`src/rtl/cpu_isa_pkg.sv`:
```
// ISA constants, FSM states and the decoded control bundle
// shared by the fetch/decode stage and its decoder.
package cpu_isa_pkg;

    typedef enum logic [1:0] {
        FETCH,
        DECODE,
        EXEC,
        HALT
    } state_e;

    localparam logic [3:0] OP_R    = 4'h0;
    localparam logic [3:0] OP_AND  = 4'h1;
    localparam logic [3:0] OP_OR   = 4'h2;
    localparam logic [3:0] OP_XOR  = 4'h3;
    localparam logic [3:0] OP_ADD  = 4'h5;
    localparam logic [3:0] OP_ADDU = 4'h6;
    localparam logic [3:0] OP_ADDC = 4'h7;
    localparam logic [3:0] OP_SUB  = 4'h9;
    localparam logic [3:0] OP_SUBC = 4'hA;
    localparam logic [3:0] OP_CMP  = 4'hB;
    localparam logic [3:0] OP_MOV  = 4'hD;
    localparam logic [3:0] OP_HALT = 4'hF;

    localparam int OP_HI_LSB  = 12;
    localparam int RDEST_LSB  = 8;
    localparam int OP_EXT_LSB = 4;
    localparam int RSRC_LSB   = 0;

    typedef struct packed {
        logic [7:0]  opcode;
        logic [3:0]  rsrc;
        logic [3:0]  rdest;
        logic [15:0] imm;
        logic        rori;
        logic        legal;
        logic        writes_reg;
        logic        halt;
    } ctrl_t;

    function automatic logic is_alu_op(input logic [3:0] op);
        return op inside {OP_AND, OP_OR, OP_XOR, OP_ADD, OP_ADDU,
                          OP_ADDC, OP_SUB, OP_SUBC, OP_CMP, OP_MOV};
    endfunction

    // Logical ops and MOV take an unsigned 8-bit immediate.
    function automatic logic is_zero_ext(input logic [3:0] op_hi);
        return op_hi inside {OP_AND, OP_OR, OP_XOR, OP_MOV};
    endfunction

endpackage

```
`src/rtl/inst_decoder.sv`:
```
// Combinational instruction decoder: IR -> control bundle.
// in: ir[15:0]  out: ctrl (opcode, regs, imm, RorI, legal, writes_reg, halt)
module inst_decoder
    import cpu_isa_pkg::*;
(
    input  logic [15:0] ir,
    output ctrl_t       ctrl
);

    logic [3:0] op_hi;
    logic [3:0] op_ext;
    logic [3:0] rdest;
    logic [3:0] rsrc;

    assign op_hi  = ir[OP_HI_LSB +: 4];
    assign op_ext = ir[OP_EXT_LSB +: 4];
    assign rdest  = ir[RDEST_LSB +: 4];
    assign rsrc   = ir[RSRC_LSB +: 4];

    always_comb begin
        ctrl        = '0;
        ctrl.opcode = {op_hi, op_ext};
        ctrl.rdest  = rdest;
        ctrl.rsrc   = rsrc;
        unique case (1'b1)
            (op_hi == OP_R): begin
                ctrl.opcode     = {4'h0, op_ext};
                ctrl.legal      = is_alu_op(op_ext);
                ctrl.writes_reg = ctrl.legal && (op_ext != OP_CMP);
            end
            (op_hi == OP_HALT): begin
                ctrl.halt = 1'b1;
            end
            is_alu_op(op_hi): begin
                ctrl.opcode     = {op_hi, 4'h0};
                ctrl.rori       = 1'b1;
                ctrl.rsrc       = 4'h0;
                ctrl.imm        = is_zero_ext(op_hi)
                                ? {8'h00, ir[7:0]}
                                : {{8{ir[7]}}, ir[7:0]};
                ctrl.legal      = 1'b1;
                ctrl.writes_reg = (op_hi != OP_CMP);
            end
            default: begin
            end
        endcase
    end

endmodule

```
`src/rtl/inst_fetch_decode.sv`:
```
// Fetch/decode/execute sequencer driving the ALU and register bank.
// in: clk, rst(async low), mem_ack, mem_rdata
// out: mem_req/addr, opcode, Rsrc, Rdest, imm, RorI,
//      regEnable, flagEn, pc, halted
module inst_fetch_decode
    import cpu_isa_pkg::*;
#(
    parameter int                ADDR_W   = 16,
    parameter logic [ADDR_W-1:0] RESET_PC = '0
) (
    input  logic              clk,
    input  logic              rst,
    output logic              mem_req,
    output logic [ADDR_W-1:0] mem_addr,
    input  logic              mem_ack,
    input  logic [15:0]       mem_rdata,
    output logic [7:0]        opcode,
    output logic [3:0]        Rsrc,
    output logic [3:0]        Rdest,
    output logic [15:0]       imm,
    output logic              RorI,
    output logic [15:0]       regEnable,
    output logic              flagEn,
    output logic [ADDR_W-1:0] pc,
    output logic              halted
);

    state_e            state_q, state_d;
    logic [ADDR_W-1:0] pc_q, pc_d;
    logic [15:0]       ir_q, ir_d;
    logic [7:0]        opcode_q, opcode_d;
    logic [3:0]        rsrc_q, rsrc_d;
    logic [3:0]        rdest_q, rdest_d;
    logic [15:0]       imm_q, imm_d;
    logic              rori_q, rori_d;
    logic [15:0]       reg_en_q, reg_en_d;
    logic              flag_en_q, flag_en_d;
    logic              halted_q, halted_d;
    ctrl_t             dec;

    inst_decoder u_dec (
        .ir   (ir_q),
        .ctrl (dec)
    );

    // Gating with rst drops the request the moment reset asserts,
    // since the state register itself resets into FETCH.
    assign mem_req  = (state_q == FETCH) & rst;
    assign mem_addr = pc_q;

    always_comb begin
        state_d   = state_q;
        pc_d      = pc_q;
        ir_d      = ir_q;
        opcode_d  = opcode_q;
        rsrc_d    = rsrc_q;
        rdest_d   = rdest_q;
        imm_d     = imm_q;
        rori_d    = rori_q;
        reg_en_d  = '0;
        flag_en_d = 1'b0;
        halted_d  = halted_q;
        unique case (state_q)
            FETCH: begin
                if (mem_req && mem_ack) begin
                    ir_d    = mem_rdata;
                    pc_d    = pc_q + 1'b1;
                    state_d = DECODE;
                end
            end
            DECODE: begin
                opcode_d = dec.opcode;
                rsrc_d   = dec.rsrc;
                rdest_d  = dec.rdest;
                imm_d    = dec.imm;
                rori_d   = dec.rori;
                if (dec.halt) begin
                    state_d  = HALT;
                    halted_d = 1'b1;
                end else begin
                    state_d   = EXEC;
                    // Enables are registered here so they pulse
                    // for exactly the EXEC cycle.
                    reg_en_d  = dec.writes_reg
                              ? (16'h0001 << dec.rdest) : 16'h0000;
                    flag_en_d = dec.legal;
                end
            end
            EXEC: begin
                state_d = FETCH;
            end
            HALT: begin
                state_d = HALT;
            end
            default: begin
                state_d = FETCH;
            end
        endcase
    end

    always_ff @(posedge clk or negedge rst) begin
        if (!rst) begin
            state_q   <= FETCH;
            pc_q      <= RESET_PC;
            ir_q      <= '0;
            opcode_q  <= '0;
            rsrc_q    <= '0;
            rdest_q   <= '0;
            imm_q     <= '0;
            rori_q    <= 1'b0;
            reg_en_q  <= '0;
            flag_en_q <= 1'b0;
            halted_q  <= 1'b0;
        end else begin
            state_q   <= state_d;
            pc_q      <= pc_d;
            ir_q      <= ir_d;
            opcode_q  <= opcode_d;
            rsrc_q    <= rsrc_d;
            rdest_q   <= rdest_d;
            imm_q     <= imm_d;
            rori_q    <= rori_d;
            reg_en_q  <= reg_en_d;
            flag_en_q <= flag_en_d;
            halted_q  <= halted_d;
        end
    end

    assign opcode    = opcode_q;
    assign Rsrc      = rsrc_q;
    assign Rdest     = rdest_q;
    assign imm       = imm_q;
    assign RorI      = rori_q;
    assign regEnable = reg_en_q;
    assign flagEn    = flag_en_q;
    assign pc        = pc_q;
    assign halted    = halted_q;

endmodule

```
`config.mk`:
```
export PLATFORM = asap7
export DESIGN_NAME = inst_fetch_decode
export DESIGN_NICKNAME = d
export VERILOG_FILES = /design/src/rtl/cpu_isa_pkg.sv /design/src/rtl/inst_decoder.sv /design/src/rtl/inst_fetch_decode.sv
export SDC_FILE = /design/constraint.sdc
export NUM_CORES = 1
export LEC_CHECK = 0
export BUFFER_PORTS_ARGS = -buffer_cell BUFx2_ASAP7_75t_R
export CAP_MARGIN = 20
export CORE_ASPECT_RATIO = 0.6
export CORE_MARGIN = 1
export CORE_UTILIZATION = 25
export CORNER = BC
export DETAILED_ROUTE_END_ITERATION = 7
export PLACE_DENSITY = 0.46
export REMOVE_ABC_BUFFERS = 1
export SYNTH_ARGS = -nofsm -noshare
export SYNTH_HDL_FRONTEND = slang
export SYNTH_SLANG_ARGS = --single-unit
```
`constraint.sdc`:
```
# times in ps, capacitances in fF
create_clock -name clk -period 430 [get_ports clk]
set_input_delay 0 -clock clk [delete_from_list [all_inputs] [get_ports clk]]
set_output_delay 0 -clock clk [all_outputs]
set_load 1 [all_outputs]
```
==> results of run 1 <==
==> logic make-up after synthesis <==
logic type / share of synthesized area [%]
buf+inv: 10.8
simple gates: 16.2
flops: 56.5
compound gates: 12.0
xor+xnor: 4.40
other cells: 0.0836
==> state kept, by name, summed over array words and instances (netlist names) <==
register / count
ir_q: 16
mem_addr: 16
regEnable: 16
imm: 9
opcode: 8
Rdest: 4
Rsrc: 4
state_q: 2
RorI: 1
flagEn: 1
halted: 1
==> final cells by class <==
class | count | area, um2
clock inverters | 5 | 0.365
inverters | 69 | 3.03
flip-flops and latches | 78 | 29.6
repair buffers | 169 | 12.6
clock buffers | 11 | 1.39
tie cells | 78 | 3.41
well taps | 82 | 2.39
fillers | 1015 | 136
multi-input cells | 159 | 17.0
==> through the flow <==
stage                     utilization, %  area [um2]
after CTS                           33.7        69.4
after floorplan                        -        53.0
after global routing                33.8        69.8
after detailed placement            30.6        63.0
after global placement              30.6        63.0
final                               33.8        69.8
==> power groups by stage <==
stage                     combinational (uW)  clock [uW]  sequential (uW)
after detailed placement                16.7           0              186
after global routing                    29.5         200              180
final                                   27.4         186              180
after CTS                               26.3         191              180
after global placement                  16.6           0              186
after floorplan                         6.40           0              186
==> final timing paths <==
path                                         from                      end  slack, ps  cells past startpoint
max                        state_q[1]$_DFFE_PN0P_  mem_addr[2]$_DFFE_PN0P_        202                      4
min                                           rst   state_q[0]$_DFFE_PN0P_          8                      5
max reg2reg                state_q[1]$_DFFE_PN0P_  mem_addr[2]$_DFFE_PN0P_        202                      4
min reg2reg                    imm[6]$_DFFE_PN0P_       imm[6]$_DFFE_PN0P_         39                      1
max in group asynchronous                     rst         flagEn$_DFF_PN0_        360                      6
min in group clk                          mem_ack  mem_addr[9]$_DFFE_PN0P_          9                      5
==> critical path, cell delays in order (launching register included) <==
cell         delay [ps]
DFFASRHQNx1          69
AND4x1               52
BUFx3                40
AND3x1               26
XNOR2x2              23
==> layout by cell type, fill, tap and decap left out, types with 2 or more instances in the layout <==
cell type | synthesis | routed
XNOR2x1 | 4 | 4
NOR2x1 | 15 | 15
OAI22x1 | 14 | 14
AO21x1 | 23 | 23
BUFx12 | 0 | 2
INVx1 | 68 | 68
OR5x1 | 4 | 4
DFFASRHQNx1 | 78 | 78
NAND2x1 | 8 | 8
BUFx3 | 1 | 2
INVx3 | 0 | 5
OR4x1 | 8 | 8
OR2x2 | 8 | 8
BUFx2 | 33 | 166
OA21x2 | 10 | 10
AND3x1 | 9 | 9
AO211x2 | 2 | 2
OAI21x1 | 3 | 3
OR3x1 | 6 | 6
AND2x2 | 23 | 23
TIEHIx1 | 1 | 78
BUFx4 | 0 | 9
AND5x1 | 2 | 2
AND4x1 | 6 | 6
XNOR2x2 | 9 | 9
==> what timing repair did <==
item                      in CTS  in global routing
resized for setup              0                  0
hold buffers                  64                  0
hold endpoints to repair      27                  0
==> routing by layer <==
| layer | vias to the layer above | GRT usage, % | part of all wire (%) |
|---|---|---|---|
| M7 | - | 0 | 0 |
| M6 | 0 | 0 | 0 |
| M5 | 0 | 1.56 | 3.4 |
| M4 | 60 | 2.43 | 8.2 |
| M3 | 190 | 9.01 | 42 |
| M2 | 2045 | 13.4 | 46 |
| M1 | 1421 | - | - |
==> impl.org, run 1 <==
** Clocking
- CTS tree :: done
- Source-to-sink clock delay at the later pin of the worst-skew pair :: 48 ps
- H-tree lvl count :: 3
- Deepest clock path buffer count :: 2
- Clock edge transition at the registers on the reported setup and hold paths :: 19 ps
- Buffers inserted during post-CTS setup optimization :: 0
- The number of clock buffers added by TritonCTS is 9.
- The clock net in this run drives a total of 78 sinks.
- In this run the clock root is driven by a BUFx4.

** Floorplanning
- Once the floorplan was initialized, standard cells occupied 25.4% of the core.
- I/O pin count :: 103
- The die is 20.7 um wide.
- Row generation in the floorplan step produced 41 rows.
- Core Footprint :: 206 um2
- The floorplan step set the die height to 13.2 um.
- The die covers 273 um2.

** Finish
- Nets :: 583
- Compared with the post-synthesis result, the final layout area differs by 33.4%.
- Antenna diode count :: 0
- Share of post-route cells with drive strength above 1 :: 42.2%
- The finished layout holds 651 standard cells, fillers aside.

** Pwr
- Pwr/cell area :: 5640 nW/um2
- VDD sags by at most 0.00183 V.
- Cell internal power was estimated by the tool at 279 uW.
- Per report_power, the combinational group accounts for 6.9% of the total.
- Leakage component of the power :: 0.0384 uW
- The share of total power dissipated in sequential elements is 45.8%.
- The clock network burns 47.2% of the power.
- Power spent charging and discharging nets :: 115 uW
- Switching power as a share of total power :: 29.2%
- Summing internal, switching and leakage power gives 394 uW.

** Timing
- Worst path setup slack after routing :: 202 ps
- At the pin with the least slew margin, the transition time is 116 ps.
- For this run, the top clock speed supported by timing is 4380 MHz.
- Max-slew violation count :: 0
- Worst slew margin :: 63.8%
- Final sum of negative setup slack :: 0 ps
- Minimum clock period :: 228 ps
- Worst hold slack :: 7.72 ps
- Final clock period utilization by the worst path :: 53.1%
- The count of endpoints failing hold in the final timing report was 0.
- Unrepaired setup endpoints after global routing :: false
- Final count of negative-setup-slack endpoints :: 0
- Between clock sinks in the finished design, the worst skew comes to 2.98 ps.

** Route
- After detailed routing, the wire length on M2 is 535 um.
- M4 wirelength from detailed routing :: 95 um
- M3 WL :: 488 um
- # DRC :: 0
- Dividing the detail-routed wire length by the instance count gives 1.78 um.
- The first TritonRoute pass finished after 2 iterations.
- Once detail routing completed, the nets flagged for antenna violations numbered 0.
- Vias/cell :: 5.71
- The first routing iteration left 75 violations.
- The routed layout has 3716 vias.
- Wirelength, routed :: 1.16 mm

** Hold path
- Class of the tightest hold or removal check :: in2async

** GRT
- Entering global routing, the biggest net connects 70 pins.
- The first global-routing pass estimated 1.83 mm of wire.
- Overall overflow remaining after global route :: 0
- In the global route stage, overall resource usage came out at 5.32%.
- Vias in the first global route :: 3620

** Setup path
- Of all nets on the critical path, the largest fanout is 22.
- The worst setup path is launched from a flop.
- At the worst endpoint, the required time is 464 ps.
- Crit path kind :: reg2reg
- WP data arrival :: 262 ps
- Kind of end point of the critical path :: flop

** Placed design
- The wire-length estimate of the detail-placed layout is 856 um.
- Routability-driven placement finished with a final weighted congestion of 0.520.
- Number of port buffers :: 102
- Pre-CTS worst setup slack :: 206 ps
- Placed insts :: 570

** Logic synthesis
- A synthesized cell averages 0.153 um2.
- Flip-flop and latch count after synthesis :: 78
- Number of cells produced by synthesis :: 342
- For this run, the number of Yosys warnings is 1.
- Share of flip-flops with an asynchronous set or reset after synthesis :: 100%
- Most common cell in the synthesized netlist :: DFFASRHQNx1
- Commonest cells in the netlist :: DFFASRHQNx1 (78), INVx1 (68), BUFx2 (33), AND2x2 (23), AO21x1 (23)
- The synthesized netlist contains 29 unique library cells.
- DFFASRHQNx1 takes more of the synthesized area than any other cell.
- After synthesis the cells add up to 52.3 um2.
- Sequential fraction of the synthesis area :: 56.5%
- For this run, the leading register cell type out of synthesis is DFFASRHQNx1.
- The top cell type by area accounts for 56.5% of the synthesized area.
- By area the synthesized netlist is led by DFFASRHQNx1 (57%), INVx1 (5.7%), BUFx2 (4.6%), OAI22x1 (3.9%), AND2x2 (3.8%).

** Status
- The flow ran to the end, and the final reports show no timing, DRC or antenna violations.

** Flow run
- Max-capacitance violation count :: 0
No activity file was read; power rests on OpenSTA's default activity.
==> run 2, diff against run 1 <==
==> constraint.sdc (replaced) <==
# times in ps, capacitances in fF
create_clock -name clk -period 215 [get_ports clk]
set_input_delay 0 -clock clk [delete_from_list [all_inputs] [get_ports clk]]
set_output_delay 0 -clock clk [all_outputs]
set_load 1 [all_outputs]
==> impl.org, run 2 (synthesis gave the netlist of run 1 again) <==
** Timing
- The setup skew after layout was 2.95 ps (-0.0342 ps).
- Max Clk Rate :: 5160 MHz (+18%)
- The post-route clock period utilization came to 90.2% (+37 points).
- Unrepaired setup endpoints after global routing :: false
- The count of endpoints failing hold in the final timing report is 8 (+8).
- Final count of negative-setup-slack endpoints :: 0 (unchanged)
- Minimum clock period :: 194 ps (-34.3 ps)
- Worst hold slack :: -1.03 ps (-8.75 ps)
- Max-slew violation count :: 0 (unchanged)
- The setup TNS after final layout was 0 ps (unchanged).
- Worst Max-Slew Pin Slew :: 112 ps (-3.47 ps)
- The headroom to the max-slew limit came to 64.9% (+1.1 points).

** Setup path
- Crit path kind :: reg2reg
- Category of the worst setup path launch point :: flop
- Reg2reg path depth :: 4 (unchanged)
- STA classifies the critical path endpoint as a flop.
- The data arrival time of the critical path was 229 ps (-34 ps).
- The highest fanout seen on the critical path came to 7 (-68%).
- Startpoint of the worst register-to-register path :: ir_q[13]$_DFFE_PN0P_
- The worst setup slack for register-to-register paths came to 21 ps (-181 ps).
- R2r endpoint :: regEnable[8]$_DFF_PN0_
- Required time worst endpoint :: 250 ps (-214 ps)

** Floorplanning
- The floorplan die area was 273 um2 (unchanged).
- X dimension of the die :: 20.7 um (unchanged)
- The die height came to 13.2 um (unchanged).
- The number of ports placed on the die boundary was 103 (unchanged).
- Core Footprint :: 206 um2 (unchanged)
- Initial Utilization :: 25.4% (unchanged)
- The number of rows created at floorplan came to 41 (unchanged).

** Route
- The via count of the routed design was 3695 (-0.57%).
- Detail Route Antenna Nets :: 0 (unchanged)
- DRT Pass-1 Iters :: 2 (unchanged)
- The remaining design rule violation count is 0 (unchanged).
- The average wire per standard cell was 1.77 um (-0.65%).
- The DRC violation total after the first TritonRoute iteration is 34 (-55%).
- The aggregate routed wire length was 1.16 mm (-0.35%).
- The via density per instance was 5.66 (-0.87%).

** Finish
- Commonest cells after routing, fill and taps aside :: BUFx2 (164), DFFASRHQNx1 (78), TIEHIx1 (78), INVx1 (68)
- Multi-input gate area in the final layout :: 17.0 um2 (unchanged)
- The count of nets after finishing was 585 (+0.34%).
- Share of post-route cells with drive strength above 1 :: 42.4% (+0.20 points)
- Area taken by flip-flops and latches :: 29.6 um2 (unchanged)
- Count of placed standard cells in the final layout, fillers left out :: 653 (+0.31%)
- The fill cell total of the finished layout is 1023 (+0.79%).
- Area growth from synthesis to layout :: 33.3% (about the same)
- The antenna diode count is 0 (unchanged).
- Leading cell type in the layout, fill and taps excluded :: BUFx2

** Flow run
- Max-capacitance violation count :: 0 (unchanged)

** Hold path
- Class of the tightest hold or removal check :: in2async

** Clocking
- Source-to-sink clock delay at the later pin of the worst-skew pair :: 48 ps (about the same)
- The clock sink count is 78 (unchanged).
- Cts bufs inserted :: 9 (unchanged)
- The number of buffers between clock root and the deepest sink was 2 (unchanged).
- TritonCTS built the clock tree.
- H-tree lvl count :: 3 (unchanged)
- The number of setup buffers added after CTS is 0 (unchanged).
- Clock edge transition at the registers on the reported setup and hold paths :: 19 ps (about the same)
- Clock tree root buffer cell :: BUFx4

** GRT
- The fraction of M4 tracks used by global routing came to 2.95% (+0.53 points).
- Wire length of the first global-routing pass :: 1.82 mm (-0.38%)
- The global-route track usage on M3 was 9.05% (+0.044 points).
- Overall overflow remaining after global route :: 0 (unchanged)
- M2 is the most crowded layer.
- The fraction of M2 tracks used by global routing was 13.1% (-0.36 points).
- The largest net degree at the start of global routing was 49 (-30%).
- The via count of the first global-routing pass came to 3663 (+1.2%).
- GR Util All Layers :: 5.36% (+0.037 points)

** Pwr
- Pwr/cell area :: 11000 nW/um2 (+95%)
- Peak supply drop :: 0.00327 V (+79%)
- The static leakage power was 0.0385 uW (+0.28%).

** Placed design
- Routability Congestion :: 0.515 (-1.1%)
- The number of buffer cells added on primary ports was 102 (unchanged).
- The HPWL after detailed placement came to 845 um (-1.3%).
- The number of placed cells counting well taps came to 575 (+0.88%).

** Status
- The checks that failed: negative hold slack.
- Result of the run :: finished with violations
[run 2: cell count changes in the layout (fill, tap and decap cells not counted)]
cell,before,now
BUFx6f,0,1
BUFx16f,1,0
INVx4,0,2
BUFx2,166,164
BUFx12,2,0
INVx3,5,3
BUFx3,2,6
BUFx8,0,2
[run 2: how the worst max path moves through the flow]
stage	start	endpoint	cells past startpoint
after floorplan	state_q[1]$_DFFE_PN0P_	mem_addr[5]$_DFFE_PN0P_	4
after global placement	state_q[0]$_DFFE_PN0P_	mem_addr[14]$_DFFE_PN0P_	4
after detailed placement	state_q[0]$_DFFE_PN0P_	mem_addr[14]$_DFFE_PN0P_	4
after CTS	ir_q[13]$_DFFE_PN0P_	regEnable[8]$_DFF_PN0_	4
after global routing	state_q[0]$_DFFE_PN0P_	mem_addr[12]$_DFFE_PN0P_	4
final	ir_q[13]$_DFFE_PN0P_	regEnable[8]$_DFF_PN0_	4
[run 2: per-stage QoR]
| step | hold WS [ps] | area [um2] | total power, uW | util [%] | setup slack, ps |
|---|---|---|---|---|---|
| 3_3_place_gp | 14.8 | 63.5 | 406 | 30.8 | 26.3 |
| 5_1_grt | 1.36 | 69.7 | 799 | 33.8 | 17.0 |
| 6_report | -1.03 | 69.7 | 768 | 33.8 | 21.1 |
| 3_5_place_dp | 14.9 | 63.5 | 406 | 30.8 | 23.4 |
| 2_1_floorplan | -16.9 | 53.0 | 385 | - | -51.9 |
| 4_1_cts | 1.57 | 69.7 | 777 | 33.8 | 21.5 |
[run 2: power breakdown]
| part | total, uW | internal (uW) | switching, uW |
|---|---|---|---|
| Sequential | 361 | 361 | 0 |
| Clock | 356 | 154 | 201 |
| Combinational | 51.6 | 20.5 | 31.1 |
[run 2: critical path: stages, from the launching register on]
cell         delay (ps)
DFFASRHQNx1          63
AND4x1               31
AO32x1               32
AND4x1               34
AND3x1               20
[run 2: per-layer routing]
metal,part of all wire (%),wire length [um]
M7,0,0
M6,0,0
M5,3.4,39
M4,8.3,96
M3,42,484
M2,46,533
[run 2: final cells by class]
class,count,area share (%)
flip-flops and latches,78,42.4
well taps,82,3.43
clock inverters,5,0.565
multi-input cells,159,24.4
tie cells,78,4.89
clock buffers,11,1.82
repair buffers,171,18.1
inverters,69,4.35
[run 2: timing repair]
action                                 in CTS  in global routing
endpoints found under the hold margin      97                  0
gates resized for setup                     0                  0
hold buffers                               62                  0
==> run 3, diff against run 2 <==
--- a/config.mk
+++ b/config.mk
@@ -12,6 +12,7 @@
 export CORE_UTILIZATION = 25
 export CORNER = BC
 export DETAILED_ROUTE_END_ITERATION = 7
+export MAX_ROUTING_LAYER = M5
 export PLACE_DENSITY = 0.46
 export REMOVE_ABC_BUFFERS = 1
 export SYNTH_ARGS = -nofsm -noshare
==> impl.org, run 3 (synthesis gave the netlist of run 1 again) <==
** Status
- The flow ran to the end, but the final reports show violations.
- Violated checks :: negative hold slack

** Timing
- The minimum clock period after layout is 195 ps (+1.13 ps).
- Final clock period utilization by the worst path :: 90.7% (+0.53 points)
- Worst hold slack :: -4.64 ps (-3.61 ps)
- Hold Vio Cnt, Final :: 13 (+5)
- Clock Skew :: 3.42 ps (+0.470 ps)
- The actual slew at the worst max-slew pin was 124 ps (+11.3 ps).
- The fmax is 5130 MHz (-0.58%).
- Worst slew margin :: 61.4% (-3.5 points)
- The max-slew violation count is 0 (unchanged).
- The count of final setup violators was 0 (unchanged).
- The worst path setup slack after routing came to 20.0 ps (-1.13 ps).
- Setup repair after global routing left no endpoint under its margin.

** Setup path
- Highest fanout seen on the critical path :: 9 (+2)
- Critical-path cell with the highest stage delay :: DFFASRHQNx1
- Kind of end point of the critical path :: flop
- The worst setup path is launched from a flop.
- Walking the worst path, the cells encountered are NAND3x2, OR5x1, OR3x1, XNOR2x2.
- The delay contributed by the slowest stage of the critical path was 61 ps (-2 ps).
- The critical path is of the reg2reg type.
- Required time worst endpoint :: 250 ps (about the same)
- The data arrival time of the critical path came to 230 ps (about the same).

** Pwr
- The power density over the cells came to 11400 nW/um2 (+3.7%).
- The static leakage power came to 0.0387 uW (+0.51%).
- Peak supply drop :: 0.00354 V (+8.2%)
- Power after layout :: 798 uW (+3.9%)

** Flow run
- Max-capacitance violation count :: 0 (unchanged)

** GRT
- Vias in the first global route :: 3747 (+2.3%)
- Overall overflow remaining after global route :: 0 (unchanged)
- The global-route total usage across every layer was 7.00% (+1.6 points).
- The largest net degree at the start of global routing was 49 (unchanged).
- Wire length of the first global-routing pass :: 1.84 mm (+0.99%)

** Clocking
- H-tree lvl count :: 3 (unchanged)
- Source-to-sink clock delay at the later pin of the worst-skew pair :: 48 ps (about the same)
- The clock sink count was 78 (unchanged).
- CTS Hold Bufs :: 62 (unchanged)
- In this run the clock root is driven by a BUFx4.
- The number of buffers created by CTS was 9 (unchanged).
- TritonCTS built the clock tree.
- The number of setup buffers added after CTS was 0 (unchanged).
- The post-cts resize count is 0 (unchanged).
- The number of buffers between clock root and the deepest sink was 2 (unchanged).
- Clock edge transition at the registers on the reported setup and hold paths :: 18 ps (about the same)

** Finish
- Nets :: 585 (unchanged)
- The fraction of layout cells with a size suffix above 1 was 42.4% (unchanged).
- The library cells used most frequently in the layout, excluding fill and tap cells, are BUFx2 (164), DFFASRHQNx1 (78), TIEHIx1 (78), INVx1 (68).
- Compared with the post-synthesis result, the final layout area differs by 33.6%.
- The total non-filler cell area in the finished layout came to 69.9 um2 (+0.25%).
- Leading cell type in the layout, fill and taps excluded :: BUFx2
- Antenna diode count :: 0 (unchanged)
- Filler cells :: 1035 (+1.2%)

** Floorplanning
- I/O pin count :: 103 (unchanged)
- Initial Utilization :: 25.4% (unchanged)
- The die height is 13.2 um (unchanged).
- The width of the die is 20.7 um (unchanged).
- The core box area is 206 um2 (unchanged).
- Die area :: 273 um2 (unchanged)
- The number of rows created at floorplan is 41 (unchanged).

** Placed design
- The global placer's final weighted congestion came to 0.569 (+11%).
- Pre-CTS worst setup slack :: 23.8 ps (+0.442 ps)
- Post-DP Area :: 63.5 um2 (unchanged)
- The HPWL after detailed placement came to 850 um (+0.62%).
- Number of port buffers :: 102 (unchanged)

** Route
- Via count :: 3692 (-0.081%)
- DRT Pass-1 Iters :: 3 (+1)
- # DRC :: 0 (unchanged)
- Detail-routed net length per standard cell :: 1.79 um (+1.1%)
- The DRC violation total after the first TritonRoute iteration is 68 (+100%).
- Wirelength, routed :: 1.17 mm (+1.1%)
- Detail Route Antenna Nets :: 0 (unchanged)
- Vias/cell :: 5.65 (about the same)

** Hold path
- The tightest min-delay check is of the in2async type.
run 3: cell types whose count changed in the layout (fill, tap and decap cells not counted):
cell and change:
INVx3 -2, INVx4 +1, BUFx12 +1
run 3: per-stage QoR:
stage | hold slack [ps] | util, % | setup TNS, ps | instances
after floorplan | -16.9 | - | -217 | 384
after global placement | 14.8 | 30.8 | 0 | 575
after detailed placement | 15.2 | 30.8 | 0 | 575
after CTS | 1.74 | 33.9 | 0 | 653
after global routing | 0.827 | 33.9 | 0 | 653
final | -4.64 | 33.9 | 0 | 653
run 3: critical path, delay by kind of cell, from the launching register on:
kind | cells | cell delay (ps)
flops | 1 | 61
simple gates | 3 | 98
xor+xnor | 1 | 22
run 3: path summary, 6_finish.rpt:
check                                        from                       end  slack (ps)  depth (start not counted)
max in group asynchronous                     rst        imm[7]$_DFFE_PN0P_         182                          3
max reg2reg                state_q[0]$_DFFE_PN0P_  mem_addr[12]$_DFFE_PN0P_          20                          4
min                                           rst    regEnable[7]$_DFF_PN0_          -5                          3
min in group clk                          mem_ack   mem_addr[9]$_DFFE_PN0P_           8                          5
max                        state_q[0]$_DFFE_PN0P_  mem_addr[12]$_DFFE_PN0P_          20                          4
min reg2reg                   Rsrc[3]$_DFFE_PN0P_       Rsrc[3]$_DFFE_PN0P_          38                          1
run 3: routing by layer:
layer | GRT usage [%] | up-vias | part of all wire, % | wire length, um
M7 | - | - | 0 | 0
M6 | - | 0 | 0 | 0
M5 | 1.57 | 0 | 3.3 | 38
M4 | 2.16 | 59 | 5.7 | 67
M3 | 9.29 | 157 | 42 | 492
M2 | 13.6 | 2053 | 49 | 570
M1 | - | 1423 | - | -
run 3: final cells by class:
| class | instances | area (um2) | share of cell area, % |
|---|---|---|---|
| flip-flops and latches | 78 | 29.6 | 42.3 |
| well taps | 82 | 2.39 | 3.42 |
| clock inverters | 4 | 0.335 | 0.480 |
| inverters | 69 | 3.03 | 4.34 |
| repair buffers | 171 | 12.6 | 18.1 |
| tie cells | 78 | 3.41 | 4.88 |
| multi-input cells | 159 | 17.0 | 24.3 |
| clock buffers | 12 | 1.50 | 2.15 |
run 3: power by group:
part	internal, uW	total, uW	switching (uW)
Combinational	20.5	51.9	31.4
Sequential	361	361	0
Clock	184	385	202
